The PDK used here is IHP SG13G2 with a modified .lib file: the timing, capacitance and power values were changed, while the .lef, .gds and wire RC files are unchanged. All results below are for the modified .lib, and differ from what the original PDK gives.

$ cat config.mk
export PLATFORM = ihp-sg13g2
export DESIGN_NAME = rr_mux2_arb_flat
export DESIGN_NICKNAME = d
export VERILOG_FILES = /design/src/rtl/rr_mux2_arb_if.sv /design/src/rtl/rr_mux2_arb.sv /design/src/flat_wrapper.sv
export SDC_FILE = /design/constraint.sdc
export NUM_CORES = 1
export LEC_CHECK = 0
export ABC_AREA = 1
export BUFFER_PORTS_ARGS = -buffer_cell sg13g2_buf_4
export CAP_MARGIN = 0
export CORE_AREA = 20 20 85 88
export CTS_CLUSTER_DIAMETER = 80
export DETAILED_ROUTE_END_ITERATION = 8
export DIE_AREA = 0 0 105 108
export LIB_FILES = /design/modified/sg13g2_stdcell_typ_1p20V_25C.lib
export PLACE_DENSITY = 0.68
export SKIP_CTS_REPAIR_TIMING = 1
export SYNTH_ARGS = -nofsm -noshare
export SYNTH_HDL_FRONTEND = slang
export SYNTH_SLANG_ARGS = --single-unit
$ cat constraint.sdc
create_clock -name clk -period 0.8 [get_ports clk]
set_input_delay 0.2 -clock clk [delete_from_list [all_inputs] [get_ports clk]]
set_output_delay 0.2 -clock clk [all_outputs]
set_load 0.02 [all_outputs]
$ cat src/rtl/rr_mux2_arb_if.sv
// Valid/ready bundle between two producers, the arbitrated mux stage and its consumer.
// The slave modport is the arbiter's view; master is the view of the surrounding logic.
interface rr_mux2_arb_if #(
  parameter int WIDTH = 8
);
  logic             a_valid;
  logic [WIDTH-1:0] a_data;
  logic             a_ready;
  logic             b_valid;
  logic [WIDTH-1:0] b_data;
  logic             b_ready;
  logic             y_valid;
  logic [WIDTH-1:0] y_data;
  logic             y_ready;
  logic             s;

  modport master (
    output a_valid, a_data, b_valid, b_data, y_ready,
    input  a_ready, b_ready, y_valid, y_data, s
  );

  modport slave (
    input  a_valid, a_data, b_valid, b_data, y_ready,
    output a_ready, b_ready, y_valid, y_data, s
  );
endinterface

$ cat src/rtl/rr_mux2_arb.sv
// Round-robin arbiter with a per-owner burst limit feeding a one-entry output register.
// s exports the current owner with mux convention: 1 selects a, 0 selects b.
module rr_mux2_arb #(
  parameter int WIDTH = 8,
  parameter int BURST = 4
) (
  input logic         clk,
  input logic         rst_n,
  rr_mux2_arb_if.slave bus
);

  localparam int            CW      = $clog2(BURST + 1);
  localparam logic [CW-1:0] BURST_C = CW'(BURST);
  localparam logic [CW-1:0] ONE_C   = CW'(1);

  typedef enum logic {
    OWN_B = 1'b0,
    OWN_A = 1'b1
  } owner_t;

  owner_t           r_owner;
  owner_t           w_ownerNext;
  owner_t           w_winner;
  logic [CW-1:0]    r_cnt;
  logic [CW-1:0]    w_cntNext;
  logic             r_yValid;
  logic             w_yValidNext;
  logic [WIDTH-1:0] r_yData;
  logic [WIDTH-1:0] w_yDataNext;
  logic             w_load;
  logic             w_keepOwner;
  logic             w_grantA;
  logic             w_grantB;

  // On a tie the owner keeps the grant until it has used up its burst allowance.
  always_comb begin
    w_load      = !r_yValid || bus.y_ready;
    w_keepOwner = (r_cnt < BURST_C);
    w_grantA    = 1'b0;
    w_grantB    = 1'b0;
    if (bus.a_valid && bus.b_valid) begin
      if ((r_owner == OWN_A) == w_keepOwner) begin
        w_grantA = 1'b1;
      end else begin
        w_grantB = 1'b1;
      end
    end else begin
      w_grantA = bus.a_valid;
      w_grantB = bus.b_valid;
    end
  end

  assign bus.a_ready = rst_n && w_load && w_grantA;
  assign bus.b_ready = rst_n && w_load && w_grantB;

  always_comb begin
    w_ownerNext  = r_owner;
    w_cntNext    = r_cnt;
    w_yValidNext = r_yValid;
    w_yDataNext  = r_yData;
    w_winner     = w_grantA ? OWN_A : OWN_B;
    if (w_load) begin
      if (w_grantA || w_grantB) begin
        w_yValidNext = 1'b1;
        w_yDataNext  = w_grantA ? bus.a_data : bus.b_data;
        if (w_winner == r_owner) begin
          w_cntNext = (r_cnt >= BURST_C) ? BURST_C : r_cnt + ONE_C;
        end else begin
          w_ownerNext = w_winner;
          w_cntNext   = ONE_C;
        end
      end else begin
        w_yValidNext = 1'b0;
      end
    end
  end

  always_ff @(posedge clk or negedge rst_n) begin
    if (!rst_n) begin
      r_owner  <= OWN_B;
      r_cnt    <= '0;
      r_yValid <= 1'b0;
      r_yData  <= '0;
    end else begin
      r_owner  <= w_ownerNext;
      r_cnt    <= w_cntNext;
      r_yValid <= w_yValidNext;
      r_yData  <= w_yDataNext;
    end
  end

  assign bus.y_valid = r_yValid;
  assign bus.y_data  = r_yData;
  assign bus.s       = (r_owner == OWN_A);

endmodule

$ cat src/flat_wrapper.sv
// flat-port wrapper written by rule: the top's interface ports become plain ports
module rr_mux2_arb_flat 
#(
  parameter int WIDTH = 8,
  parameter int BURST = 4
)
  (clk, rst_n, bus_a_valid, bus_a_data, bus_b_valid, bus_b_data, bus_y_ready, bus_a_ready, bus_b_ready, bus_y_valid, bus_y_data, bus_s);
  rr_mux2_arb_if #(.WIDTH(WIDTH)) bus_i ();
  input logic clk;
  input logic rst_n;
  input wire logic [$bits(bus_i.a_valid)-1:0] bus_a_valid;
  input wire logic [$bits(bus_i.a_data)-1:0] bus_a_data;
  input wire logic [$bits(bus_i.b_valid)-1:0] bus_b_valid;
  input wire logic [$bits(bus_i.b_data)-1:0] bus_b_data;
  input wire logic [$bits(bus_i.y_ready)-1:0] bus_y_ready;
  output wire logic [$bits(bus_i.a_ready)-1:0] bus_a_ready;
  output wire logic [$bits(bus_i.b_ready)-1:0] bus_b_ready;
  output wire logic [$bits(bus_i.y_valid)-1:0] bus_y_valid;
  output wire logic [$bits(bus_i.y_data)-1:0] bus_y_data;
  output wire logic [$bits(bus_i.s)-1:0] bus_s;
  assign bus_i.a_valid = bus_a_valid;
  assign bus_i.a_data = bus_a_data;
  assign bus_i.b_valid = bus_b_valid;
  assign bus_i.b_data = bus_b_data;
  assign bus_i.y_ready = bus_y_ready;
  assign bus_a_ready = bus_i.a_ready;
  assign bus_b_ready = bus_i.b_ready;
  assign bus_y_valid = bus_i.y_valid;
  assign bus_y_data = bus_i.y_data;
  assign bus_s = bus_i.s;
  rr_mux2_arb #(.WIDTH(WIDTH), .BURST(BURST)) u_core (.clk(clk), .rst_n(rst_n), .bus(bus_i));
endmodule
$ cat ihp-sg13g2_excerpts/config.mk
# Some lines of ihp-sg13g2/config.mk
# The design's config.mk overrides what is set with ?=.
export DONT_USE_CELLS += \
sg13g2_lgcp_1 \
sg13g2_sighold \
sg13g2_slgcp_1 \
sg13g2_dfrbp_2
export MIN_ROUTING_LAYER    ?= Metal2
export MAX_ROUTING_LAYER    ?= Metal5
$ cat ihp-sg13g2_excerpts/tech.lef
# Some lines of ihp-sg13g2/lef/sg13g2_tech.lef
LAYER Metal1
  TYPE ROUTING ;
  DIRECTION HORIZONTAL ;
  PITCH 0.42 ;
  WIDTH 0.16 ;
END Metal1
LAYER Metal2
  TYPE ROUTING ;
  DIRECTION VERTICAL ;
  PITCH 0.48 ;
  WIDTH 0.20 ;
END Metal2
LAYER Metal3
  TYPE ROUTING ;
  DIRECTION HORIZONTAL ;
  PITCH 0.42 ;
  WIDTH 0.20 ;
END Metal3
LAYER Metal4
  TYPE ROUTING ;
  DIRECTION VERTICAL ;
  PITCH 0.48 ;
  WIDTH 0.20 ;
END Metal4
LAYER Metal5
  TYPE ROUTING ;
  DIRECTION HORIZONTAL ;
  PITCH 0.42 ;
  WIDTH 0.20 ;
END Metal5
# Some lines of ihp-sg13g2/lef/sg13g2_stdcell.lef
SITE CoreSite
  CLASS CORE ;
  SIZE 0.48 BY 3.78 ;
END CoreSite
$ cat ihp-sg13g2_excerpts/setRC.tcl
# Some lines of ihp-sg13g2/setRC.tcl
# kohm/um and pF/um, for estimates until the routed wires are extracted.
set_layer_rc -layer Metal2 -resistance 2.53519E-03 -capacitance 1.69121E-04
set_layer_rc -layer Metal3 -resistance 1.54329E-03 -capacitance 1.82832E-04
set_layer_rc -layer Metal4 -resistance 6.31424E-04 -capacitance 1.66454E-04
set_layer_rc -layer Metal5 -resistance 6.84051E-04 -capacitance 8.57431E-05
set_wire_rc -signal -resistance 2.07259E-03 -capacitance 1.73072E-04
set_wire_rc -clock -resistance 2.48603E-03 -capacitance 1.44812E-04
$ cat ihp-sg13g2_excerpts/modified/cells.lib
/* modified .lib (not the original values) */
/* Excerpt of the modified library that the flow read. Cells: for some kinds of gate, the type with
   the most instances after synthesis of the first run. Some cells of the worst setup path after
   synthesis of the first run are included. Delay tables are given for some arcs of that path, cut
   to the rows and columns near its slews and loads. Further tables are examples, with their first
   few index points only. Other cells, attributes and tables are omitted. */
/* /design/modified/sg13g2_stdcell_typ_1p20V_25C.lib (modified) */
library (sg13g2_stdcell_typ_1p20V_25C) {
  delay_model : table_lookup;
  capacitive_load_unit (1,pf);
  leakage_power_unit : "1pW";
  time_unit : "1ns";
  voltage_unit : "1V";
  input_threshold_pct_fall : 50;
  input_threshold_pct_rise : 50;
  nom_voltage : 1.2;
  output_threshold_pct_fall : 50;
  output_threshold_pct_rise : 50;
  slew_lower_threshold_pct_fall : 20;
  slew_lower_threshold_pct_rise : 20;
  slew_upper_threshold_pct_fall : 80;
  slew_upper_threshold_pct_rise : 80;
  power_lut_template (POWER_7x7ds1) {
    variable_1 : input_transition_time;
    variable_2 : total_output_net_capacitance;
  }
  lu_table_template (TIMING_DELAY_7x7ds1) {
    variable_1 : input_net_transition;
    variable_2 : total_output_net_capacitance;
  }
  power_lut_template (passive_POWER_7x1ds1) {
    variable_1 : input_transition_time;
  }
  cell (sg13g2_buf_2) {
    area : 9.072;
    pin (X) {
      direction : "output";
      function : "A";
      timing () {
        related_pin : "A";
        timing_sense : positive_unate;
        timing_type : combinational;
        cell_rise (TIMING_DELAY_7x7ds1) {
          index_1 ("0.0186, 0.0966");
          index_2 ("0.001, 0.0468");
          values ( \
            "0.0302769, 0.0681491", \
            "0.0504945, 0.0889504" \
          );
        }
      }
    }
    pin (A) {
      direction : "input";
      capacitance : 0.00206922;
      rise_capacitance : 0.00210377;
      fall_capacitance : 0.00203466;
    }
  }
  cell (sg13g2_buf_8) {
    area : 23.5872;
    cell_leakage_power : 380.98;
    pin (X) {
      direction : "output";
      function : "A";
    }
    pin (A) {
      direction : "input";
      capacitance : 0.00676697;
      rise_capacitance : 0.00687999;
      fall_capacitance : 0.00665395;
    }
  }
  cell (sg13g2_dfrbpq_1) {
    area : 48.9888;
    cell_leakage_power : 285.889;
    pin (Q) {
      direction : "output";
      function : "IQ";
      timing () {
        related_pin : "CLK";
        timing_sense : non_unate;
        timing_type : rising_edge;
        cell_rise (TIMING_DELAY_7x7ds1) {
          index_1 ("0.0186, 0.0966, 0.174");
          index_2 ("0.0234, 0.039");
          values ( \
            "0.201616, 0.241034", \
            "0.236329, 0.275852", \
            "0.259578, 0.299091" \
          );
        }
      }
    }
    pin (CLK) {
      direction : "input";
      capacitance : 0.00290816;
      rise_capacitance : 0.00311782;
      fall_capacitance : 0.00266357;
      internal_power () {
        rise_power (passive_POWER_7x1ds1) {
          index_1 ("0.0186, 0.0966, 0.174");
          values ( \
            "0.0118201, 0.0114067, 0.011435" \
          );
        }
      }
    }
    pin (D) {
      direction : "input";
      capacitance : 0.0014906;
      rise_capacitance : 0.00148001;
      fall_capacitance : 0.00150121;
    }
    pin (RESET_B) {
      direction : "input";
      capacitance : 0.00534099;
      rise_capacitance : 0.00535142;
      fall_capacitance : 0.0053323;
    }
    ff (IQ,IQN) {
      clear : "RESET_B'";
      clocked_on : "CLK";
      next_state : "D";
    }
  }
  cell (sg13g2_inv_1) {
    area : 5.4432;
    cell_leakage_power : 39.692;
    pin (Y) {
      direction : "output";
      function : "!(A)";
      timing () {
        related_pin : "A";
        timing_sense : negative_unate;
        timing_type : combinational;
        cell_rise (TIMING_DELAY_7x7ds1) {
          index_1 ("0.0186, 0.0966");
          index_2 ("0.001, 0.0234, 0.039");
          values ( \
            "0.0106936, 0.0441464, 0.0666312", \
            "0.0207134, 0.0662371, 0.0896178" \
          );
        }
      }
    }
    pin (A) {
      direction : "input";
      capacitance : 0.00301082;
      rise_capacitance : 0.00306516;
      fall_capacitance : 0.0029565;
    }
  }
  cell (sg13g2_nand2_1) {
    area : 7.2576;
    cell_leakage_power : 48.7474;
    pin (Y) {
      direction : "output";
      function : "!(A*B)";
      timing () {
        related_pin : "B";
        timing_sense : negative_unate;
        timing_type : combinational;
        cell_fall (TIMING_DELAY_7x7ds1) {
          index_1 ("0.0186, 0.0966, 0.174");
          index_2 ("0.001, 0.0234");
          values ( \
            "0.0196341, 0.071778", \
            "0.0334289, 0.0924336", \
            "0.0414239, 0.109961" \
          );
        }
      }
      internal_power () {
        related_pin : "B";
        rise_power (POWER_7x7ds1) {
          index_1 ("0.0186, 0.0966, 0.174");
          index_2 ("0.001, 0.0234");
          values ( \
            "0.00297313, 0.00319801", \
            "0.00274062, 0.00299052", \
            "0.00291794, 0.00289653" \
          );
        }
      }
    }
    pin (A) {
      direction : "input";
      capacitance : 0.00227988;
      rise_capacitance : 0.00231284;
      fall_capacitance : 0.00224693;
    }
    pin (B) {
      direction : "input";
      capacitance : 0.00235271;
      rise_capacitance : 0.00244586;
      fall_capacitance : 0.00225956;
    }
  }
  cell (sg13g2_nand3_1) {
    area : 9.072;
    pin (Y) {
      direction : "output";
      function : "!(A*B*C)";
      timing () {
        related_pin : "C";
        timing_sense : negative_unate;
        timing_type : combinational;
        cell_rise (TIMING_DELAY_7x7ds1) {
          index_1 ("0.0186, 0.0966");
          index_2 ("0.001, 0.0234");
          values ( \
            "0.0175765, 0.0537007", \
            "0.034582, 0.0781715" \
          );
        }
      }
    }
    pin (A) {
      direction : "input";
      capacitance : 0.00227502;
      rise_capacitance : 0.00230343;
      fall_capacitance : 0.0022466;
    }
    pin (B) {
      direction : "input";
      capacitance : 0.0023775;
      rise_capacitance : 0.00246078;
      fall_capacitance : 0.00229422;
    }
    pin (C) {
      direction : "input";
      capacitance : 0.00235354;
      rise_capacitance : 0.0024492;
      fall_capacitance : 0.00225789;
    }
  }
  cell (sg13g2_nor2_1) {
    area : 7.2576;
    cell_leakage_power : 67.9973;
    pin (Y) {
      direction : "output";
      function : "!(A+B)";
      internal_power () {
        related_pin : "B";
        rise_power (POWER_7x7ds1) {
          index_1 ("0.0186, 0.0966, 0.174");
          index_2 ("0.001, 0.0234, 0.039");
          values ( \
            "0.00352113, 0.00417972, 0.00418367", \
            "0.00338963, 0.00378045, 0.00383644", \
            "0.00363253, 0.00374558, 0.00377559" \
          );
        }
      }
    }
    pin (A) {
      direction : "input";
      capacitance : 0.00234132;
      rise_capacitance : 0.00231938;
      fall_capacitance : 0.00236327;
    }
    pin (B) {
      direction : "input";
      capacitance : 0.00224768;
      rise_capacitance : 0.00230443;
      fall_capacitance : 0.00219091;
    }
  }
  cell (sg13g2_nor3_1) {
    area : 9.072;
    pin (Y) {
      direction : "output";
      function : "!(A+B+C)";
      timing () {
        related_pin : "C";
        timing_sense : negative_unate;
        timing_type : combinational;
        cell_rise (TIMING_DELAY_7x7ds1) {
          index_1 ("0.0186, 0.0966");
          index_2 ("0.001, 0.0234");
          values ( \
            "0.0291341, 0.135629", \
            "0.0423618, 0.15122" \
          );
        }
      }
    }
    pin (A) {
      direction : "input";
      capacitance : 0.00231845;
      rise_capacitance : 0.002287;
      fall_capacitance : 0.0023499;
    }
    pin (B) {
      direction : "input";
      capacitance : 0.00232714;
      rise_capacitance : 0.00231974;
      fall_capacitance : 0.00233455;
    }
    pin (C) {
      direction : "input";
      capacitance : 0.00223205;
      rise_capacitance : 0.00229166;
      fall_capacitance : 0.00217243;
    }
  }
  cell (sg13g2_o21ai_1) {
    area : 9.072;
    cell_leakage_power : 81.0496;
    pin (Y) {
      direction : "output";
      function : "!((A1+A2)*B1)";
      timing () {
        related_pin : "A1";
        timing_sense : negative_unate;
        timing_type : combinational;
        cell_rise (TIMING_DELAY_7x7ds1) {
          index_1 ("0.0186, 0.0966");
          index_2 ("0.001, 0.0234, 0.039");
          values ( \
            "0.0347576, 0.116286, 0.172112", \
            "0.0495811, 0.133137, 0.189109" \
          );
        }
      }
    }
    pin (A1) {
      direction : "input";
      capacitance : 0.00296696;
      rise_capacitance : 0.00304848;
      fall_capacitance : 0.00288545;
    }
    pin (A2) {
      direction : "input";
      capacitance : 0.00293973;
      rise_capacitance : 0.00310424;
      fall_capacitance : 0.00277522;
    }
    pin (B1) {
      direction : "input";
      capacitance : 0.00282447;
      rise_capacitance : 0.00290367;
      fall_capacitance : 0.00274528;
    }
  }
}
(results with the modified .lib)
### The excerpt's cells in the synthesized netlist of the first run

Cells by type
* nor2_1: number 26, total area 188.7 um2
* nand2_1: number 20, total area 145.2 um2
* dfrbpq_1: number 13, total area 636.9 um2
* nand3_1: number 13, total area 117.9 um2
* inv_1: number 5, total area 27.2 um2
* o21ai_1: number 4, total area 36.3 um2
* nor3_1: number 2, total area 18.1 um2
* buf_8: number 1, total area 23.6 um2
* buf_2: number 1, total area 9.1 um2
* other types (8): number 18, total area 190.5 um2
* total: number 103, total area 1393.5 um2

### Worst setup path after synthesis of the first run, arc by arc

Ideal clock, no wire load.

* kind: register -> output
* clock arrival at the launching flip-flop: 0.0000 ns

Arcs
* dfrbpq_1: arc CLK->Q, transitions rise->rise, input slew 0.0000 ns, fanout 6, load 0.0328 pF, cell delay 0.2172 ns
* nand2_1: arc B->Y, transitions rise->fall, input slew 0.1283 ns, fanout 1, load 0.0023 pF, cell delay 0.0402 ns
* nand3_1: arc C->Y, transitions fall->rise, input slew 0.0216 ns, fanout 1, load 0.0021 pF, cell delay 0.0200 ns
* buf_2: arc A->X, transitions rise->rise, input slew 0.0162 ns, fanout 10, load 0.0230 pF, cell delay 0.0479 ns
* nand2_1: arc A->Y, transitions rise->fall, input slew 0.0312 ns, fanout 1, load 0.0022 pF, cell delay 0.0218 ns
* nor3_1: arc C->Y, transitions fall->rise, input slew 0.0155 ns, fanout 1, load 0.0200 pF, cell delay 0.1189 ns

* arrival: 0.4660 ns
* data required time: 0.6000 ns
* path slack: 0.1340 ns

(results with the modified .lib)
==> impl_metrics.json, run 1 <==
{
  "ys_seq_elements": 13,
  "routed_wirelength_um": 3133,
  "remaining_drc_errors": 0,
  "unrepaired_setup_endpoints_after_global_routing": "false",
  "placementRows": 17,
  "cp-end-kind": "output port",
  "comb_power_share_pct": 35.0,
  "ios": 33,
  "syn-cell-area_um2": 1393,
  "total_number_of_nets_in_the_final_design": 164,
  "cts.clk_slew.worst_paths_ns": 0.04,
  "port_buffers": 32,
  "fanout_violations": 0,
  "synth_top_cells_by_area": "sg13g2_dfrbpq_1 46%, sg13g2_nor2_1 14%, sg13g2_nand2_1 10%, sg13g2_nand3_1 8.5%, sg13g2_nor2b_1 5.2%",
  "first_global_vias": 775,
  "worstSkewPairLatency_ns": 0.09,
  "global_route_wire_length_before_repair_um": 4982,
  "number_of_cts_inserted_buffers": 3,
  "post-place-cells": 138,
  "grt_remaining_overflow": 0,
  "detail_route.wirelength.metal2_um": 1779,
  "htreeDepth": 1,
  "die_area_um2": 11340,
  "final_ant_viol_nets": 0,
  "design.core.area_um2": 4164,
  "route.detailed.vias_per_inst": 5.261,
  "p_clk_share_pct": 11.8,
  "dieWidth_um": 105,
  "netlist-cell-type-count": 17,
  "global_route.usage.total_pct": 3.970,
  "worst-endpoint-required_ns": 0.60,
  "max-cap-violations": 0,
  "clock_skew_ns": 0.001125,
  "die-height_um": 108,
  "n_fill_cell": 263,
  "total_switching_power_w": 0.0004935,
  "grt_max_degree": 9,
  "worst_hold_slack_ns": 0.2224,
  "dominant_combinational_cell_family_by_area_after_synthesis": "simple AND/OR/NAND/NOR gates",
  "layout-area-overhead-vs-synth_pct": 35.94,
  "final_period_minus_worst_setup_slack_ns": 0.7104,
  "dr.pass1.iters": 4,
  "first_iter_violations": 54,
  "hold_class": "input port to flip-flop",
  "syn_nets": 124,
  "num_tap_cells": 0,
  "power.sequential.fraction_pct": 53.2,
  "top_layer": "Metal4",
  "tightestPinTransition_ns": 0.1185,
  "cts_root_buffer": "sg13g2_buf_2",
  "post_synth_inst_count": 103,
  "cp.arrival_ns": 0.51,
  "dr_wl_metal3_um": 1301,
  "power_switching_share_pct": 21.50,
  "setup_tns_ns": 0,
  "synthesized_area_fraction_occupied_by_ao_oa_aoi_and_oai_cells_pct": 2.604,
  "synth-seq-area-share_pct": 45.70,
  "netlist.top_cell.by_area": "sg13g2_dfrbpq_1",
  "final_max_slew_viol_count": 0,
  "power_density_nw_per_um2": 1211,
  "slew-limit-headroom_pct": 95.27,
  "final_routed_wire_length_divided_by_cell_count_um": 22.06,
  "synth_top_cell_area_share_pct": 45.70,
  "num_vias": 747,
  "antenna_cells_inserted": 0,
  "timing_limited_maximum_frequency_mhz": 1408,
  "yosys-mux-area-fraction_pct": 0,
  "launching_element_type_of_the_critical_path": "flip-flop",
  "status": "finished clean",
  "internal_power_w": 0.001801,
  "post_synth_xor_area_fraction_pct": 0,
  "cts_tree": "built",
  "cts_max_path_buffers": 2,
  "post-dp-hpwl_um": 2593,
  "syn_avg_cell_area_um2": 13.53,
  "critical_path.max_fanout": 6,
  "p_leak_nw": 73.19,
  "yosys_warnings": 1,
  "hold_viol_final": 0,
  "final_layout_size_suffix_gt1_share_pct": 29.58,
  "final_cell_count_no_fill": 142,
  "post-route-period-util_pct": 88.80,
  "synth_simple_gate_area_share_pct": 46.09,
  "vdd_drop_max_v": 0.008485,
  "antenna_found_initial": 0,
  "metal4RoutedLength_um": 52,
  "report.final.setup_viol": 0,
  "critPathKind": "flip-flop to output port",
  "finalWeightedCongestion": 0.4856,
  "start_util_pct": 33.46,
  "cts.sinks": 13
}
[worst max-delay path, cell delays in order (launching register included)]
cell             delay [ns]
sg13g2_dfrbpq_1        0.19
sg13g2_inv_1           0.04
sg13g2_nand2_1         0.02
sg13g2_nand3_1         0.03
sg13g2_nand2_2         0.03
sg13g2_nor3_1          0.05
sg13g2_buf_4           0.06
[synthesized netlist by cell type (all sizes together)]
cell	n
buf	3
o21ai	4
dfrbpq	13
nor2b	11
inv	6
nand3	13
nor3	2
nor2	27
nand2	21
nand2b	2
nor4	1
[cells in the final DEF, fill, tap and decap left out]
| cell | Yosys | routed |
|---|---|---|
| sg13g2_nor4_2 | 1 | 1 |
| sg13g2_nor2_1 | 26 | 26 |
| sg13g2_buf_2 | 1 | 3 |
| sg13g2_nor2b_2 | 3 | 3 |
| sg13g2_inv_4 | 1 | 1 |
| sg13g2_nand2b_1 | 2 | 2 |
| sg13g2_dfrbpq_1 | 13 | 13 |
| sg13g2_nor3_1 | 2 | 2 |
| sg13g2_nor2_2 | 1 | 1 |
| sg13g2_o21ai_1 | 4 | 4 |
| sg13g2_nand2_2 | 1 | 1 |
| sg13g2_buf_4 | 0 | 32 |
| sg13g2_nand3_1 | 13 | 13 |
| sg13g2_inv_1 | 5 | 6 |
| sg13g2_nor2b_1 | 8 | 8 |
| sg13g2_buf_1 | 1 | 6 |
| sg13g2_nand2_1 | 20 | 20 |
[per-layer routing]
layer	global-route usage [%]	vias up
Metal1	-	413
Metal2	10.50	322
Metal3	5.894	12
Metal4	0	0
Metal5	0	-
[sequential cells by signal, summed over array words and instances, names as in the netlist]
signal              flops
u_core.bus.y_data       8
u_core.r_cnt            3
u_core.bus.s            1
u_core.bus.y_valid      1
[power groups by stage]
stage / Sequential, W / Clock [W] / Combinational, W
after floorplan: 0.00127 / 0 / 0.000398
after global placement: 0.00123 / 0 / 0.000794
after detailed placement: 0.00123 / 0 / 0.000808
after CTS: 0.00122 / 0.000281 / 0.000811
after global routing: 0.00123 / 0.000293 / 0.000873
final: 0.00122 / 0.000271 / 0.000802
[kinds of logic after synthesis]
logic type / count (synthesis)
simple gates: 77
flops: 13
compound gates: 4
buf+inv: 9
[final cells by class]
class                           count  area [µm²]  share of cell area (%)
Clock buffer                        3       27.22                   1.437
Clock inverter                      1       5.443                  0.2874
Inverter                            6       38.10                   2.011
Multi-Input combinational cell     81       678.6                   35.82
Sequential cell                    13       636.9                   33.62
Timing Repair Buffer               38       508.0                   26.82
[metrics by stage]
stage | util (%) | setup slack (ns) | power [W] | cell area, µm²
2_1_floorplan | - | 0.1340 | 0.001670 | 1393
3_3_place_gp | 44.71 | 0.1974 | 0.002024 | 1862
3_5_place_dp | 44.71 | 0.1839 | 0.002040 | 1862
4_1_cts | 45.49 | 0.07776 | 0.002315 | 1894
5_1_grt | 45.49 | 0.03591 | 0.002400 | 1894
6_report | 45.49 | 0.08962 | 0.002295 | 1894
[path summary, 6_finish.rpt]
path | startpoint | to | slack, ns | cells after the start
worst min register to register | u_core.bus.y_data[7] | u_core.bus.y_data[7] | 0.23 | 2
worst max register to register | u_core.bus.s | u_core.bus.y_data[5] | 0.19 | 8
worst max-delay path | u_core.bus.s | bus_a_ready | 0.09 | 6
worst min-delay path | bus_a_valid | u_core.bus.s | 0.22 | 3
max in group asynchronous | rst_n | u_core.bus.y_data[6] | 0.39 | 2
min in group asynchronous | rst_n | u_core.r_cnt[0] | 0.26 | 1
(Power assumes the default switching activity.)
==> run 2, diff against run 1 <==
MAX_ROUTING_LAYER = Metal4   (was not set)
(results with the modified .lib)
==> run 2 against run 1 <==
Net effect:
- sequential power about the same
- non-clock buffer count unchanged
- total power increased by 0.21%
- maximum frequency decreased by 0.30%
- combinational power about the same
- worst hold slack got worse by 0.0011 ns
- routed wire length increased by 0.41%
- setup slack got worse by 0.0021 ns
- clock power about the same
- critical endpoint unchanged
==> impl_metrics.json, run 2 (synthesized netlist as in run 1, its figures left out) <==
{
  "status": "finished clean",
  "post-place-ws_ns": 0.1839,
  "fanout_violations": 0,
  "cts_max_path_buffers": 2,
  "die-height_um": 108,
  "worstSkewPairLatency_ns": 0.09,
  "layout.cells.most_common": "sg13g2_buf_4",
  "grt_remaining_overflow": 0,
  "first_iter_violations": 56,
  "post-dp-hpwl_um": 2593,
  "final_max_slew_viol_count": 0,
  "launching_element_type_of_the_critical_path": "flip-flop",
  "detail_route.wirelength.metal2_um": 1809,
  "final_layout_size_suffix_gt1_share_pct": 29.58,
  "first_global_vias": 785,
  "post-route-period-util_pct": 89.06,
  "num_tap_cells": 0,
  "num_vias": 748,
  "dr_wl_metal3_um": 1290,
  "port_buffers": 32,
  "cts_root_buffer": "sg13g2_buf_2",
  "worstHoldStart": "bus_a_valid",
  "post-route-util_pct": 45.49,
  "metal4RoutedLength_um": 47,
  "hold_path_depth": 3,
  "route.detailed.vias_per_inst": 5.268,
  "setup_tns_ns": 0,
  "remaining_drc_errors": 0,
  "number_of_cts_inserted_buffers": 3,
  "antenna_found_initial": 0,
  "regToRegEndpoint": "u_core.bus.y_data[5]",
  "design.core.area_um2": 4164,
  "n_fill_cell": 263,
  "final_period_minus_worst_setup_slack_ns": 0.7125,
  "antenna_cells_inserted": 0,
  "ios": 33,
  "dieWidth_um": 105,
  "layout-area-overhead-vs-synth_pct": 35.94,
  "reg2reg_setup_slack_ns": 0.19,
  "flip_flop_count_of_the_largest_register_all_copies_and_words_added": 8,
  "timing_limited_maximum_frequency_mhz": 1404,
  "cts.sinks": 13,
  "htreeDepth": 1,
  "routed_wirelength_um": 3146,
  "min_to": "u_core.bus.s",
  "slew-limit-headroom_pct": 95.13,
  "start_util_pct": 33.46,
  "dr.pass1.iters": 4,
  "report.final.setup_viol": 0,
  "grt_max_degree": 9,
  "final_cell_mix": "32 x sg13g2_buf_4, 26 x sg13g2_nor2_1, 20 x sg13g2_nand2_1",
  "global_route.usage.total_pct": 5.513,
  "cts_tree": "built",
  "vdd_drop_max_v": 0.008516,
  "critPathKind": "flip-flop to output port",
  "die_area_um2": 11340,
  "worst-endpoint-required_ns": 0.60,
  "p_leak_nw": 73.19,
  "placementRows": 17,
  "critical_path.max_fanout": 6,
  "max-cap-violations": 0,
  "fin_ws_ns": 0.08750,
  "total_number_of_nets_in_the_final_design": 164,
  "final_ant_viol_nets": 0,
  "final_routed_wire_length_divided_by_cell_count_um": 22.15,
  "unrepaired_setup_endpoints_after_global_routing": "false",
  "cp-end-kind": "output port",
  "critical_path.reg2reg.startpoint": "u_core.bus.s",
  "hold_class": "input port to flip-flop",
  "worstRegToRegCells": 8,
  "hold_viol_final": 0,
  "tightestPinTransition_ns": 0.1221,
  "cts.clk_slew.worst_paths_ns": 0.04,
  "worst_hold_slack_ns": 0.2213,
  "power_density_nw_per_um2": 1214,
  "cp.arrival_ns": 0.51,
  "clock_skew_ns": 0.001309,
  "finalWeightedCongestion": 0.6016,
  "global_route_wire_length_before_repair_um": 4996
}
## run 2: report_power, final
group / switching (W) / internal [W]
Sequential: 0.0000669 / 0.00115
Clock: 0.000136 / 0.000138
Combinational: 0.000295 / 0.000509
Total: 0.000498 / 0.00180
## run 2: routing by layer
metal   share of wire (%)  global-route usage (%)
Metal2                 58                   10.50
Metal3                 41                   5.926
Metal4                1.5                       0
Metal5                  0                       -
## run 2: critical path: stages, from the launching register on
cell and delay (ns):
sg13g2_dfrbpq_1 0.20, sg13g2_inv_1 0.04, sg13g2_nand2_1 0.02, sg13g2_nand3_1 0.03
sg13g2_nand2_2 0.03, sg13g2_nor3_1 0.05, sg13g2_buf_4 0.06
## run 2: worst max path at each step
stage / startpoint / endpoint / slack (ns) / cells past startpoint
after global placement: bus_a_valid / u_core.bus.y_data[6] / 0.20 / 7
final: u_core.bus.s / bus_a_ready / 0.09 / 6
after detailed placement: bus_a_valid / u_core.bus.y_data[5] / 0.18 / 7
after floorplan: u_core.bus.s / bus_b_ready / 0.13 / 5
after global routing: u_core.bus.s / bus_a_ready / 0.04 / 6
after CTS: u_core.bus.s / bus_a_ready / 0.08 / 6
## run 2: cell type report
cell class	instances	area (µm²)	area share (%)
inverter	6	38.10	2.011
sequential	13	636.9	33.62
timing repair buffer	38	508.0	26.82
clock buffer	3	27.22	1.437
clock inverter	1	5.443	0.2874
multi-input combinational	81	678.6	35.82
## run 2: metrics by stage
step	cells	area, µm²	power (W)
6_report	142	1894	0.002299
3_5_place_dp	138	1862	0.002040
5_1_grt	142	1894	0.002403
2_1_floorplan	103	1393	0.001670
4_1_cts	142	1894	0.002315
3_3_place_gp	138	1862	0.002024
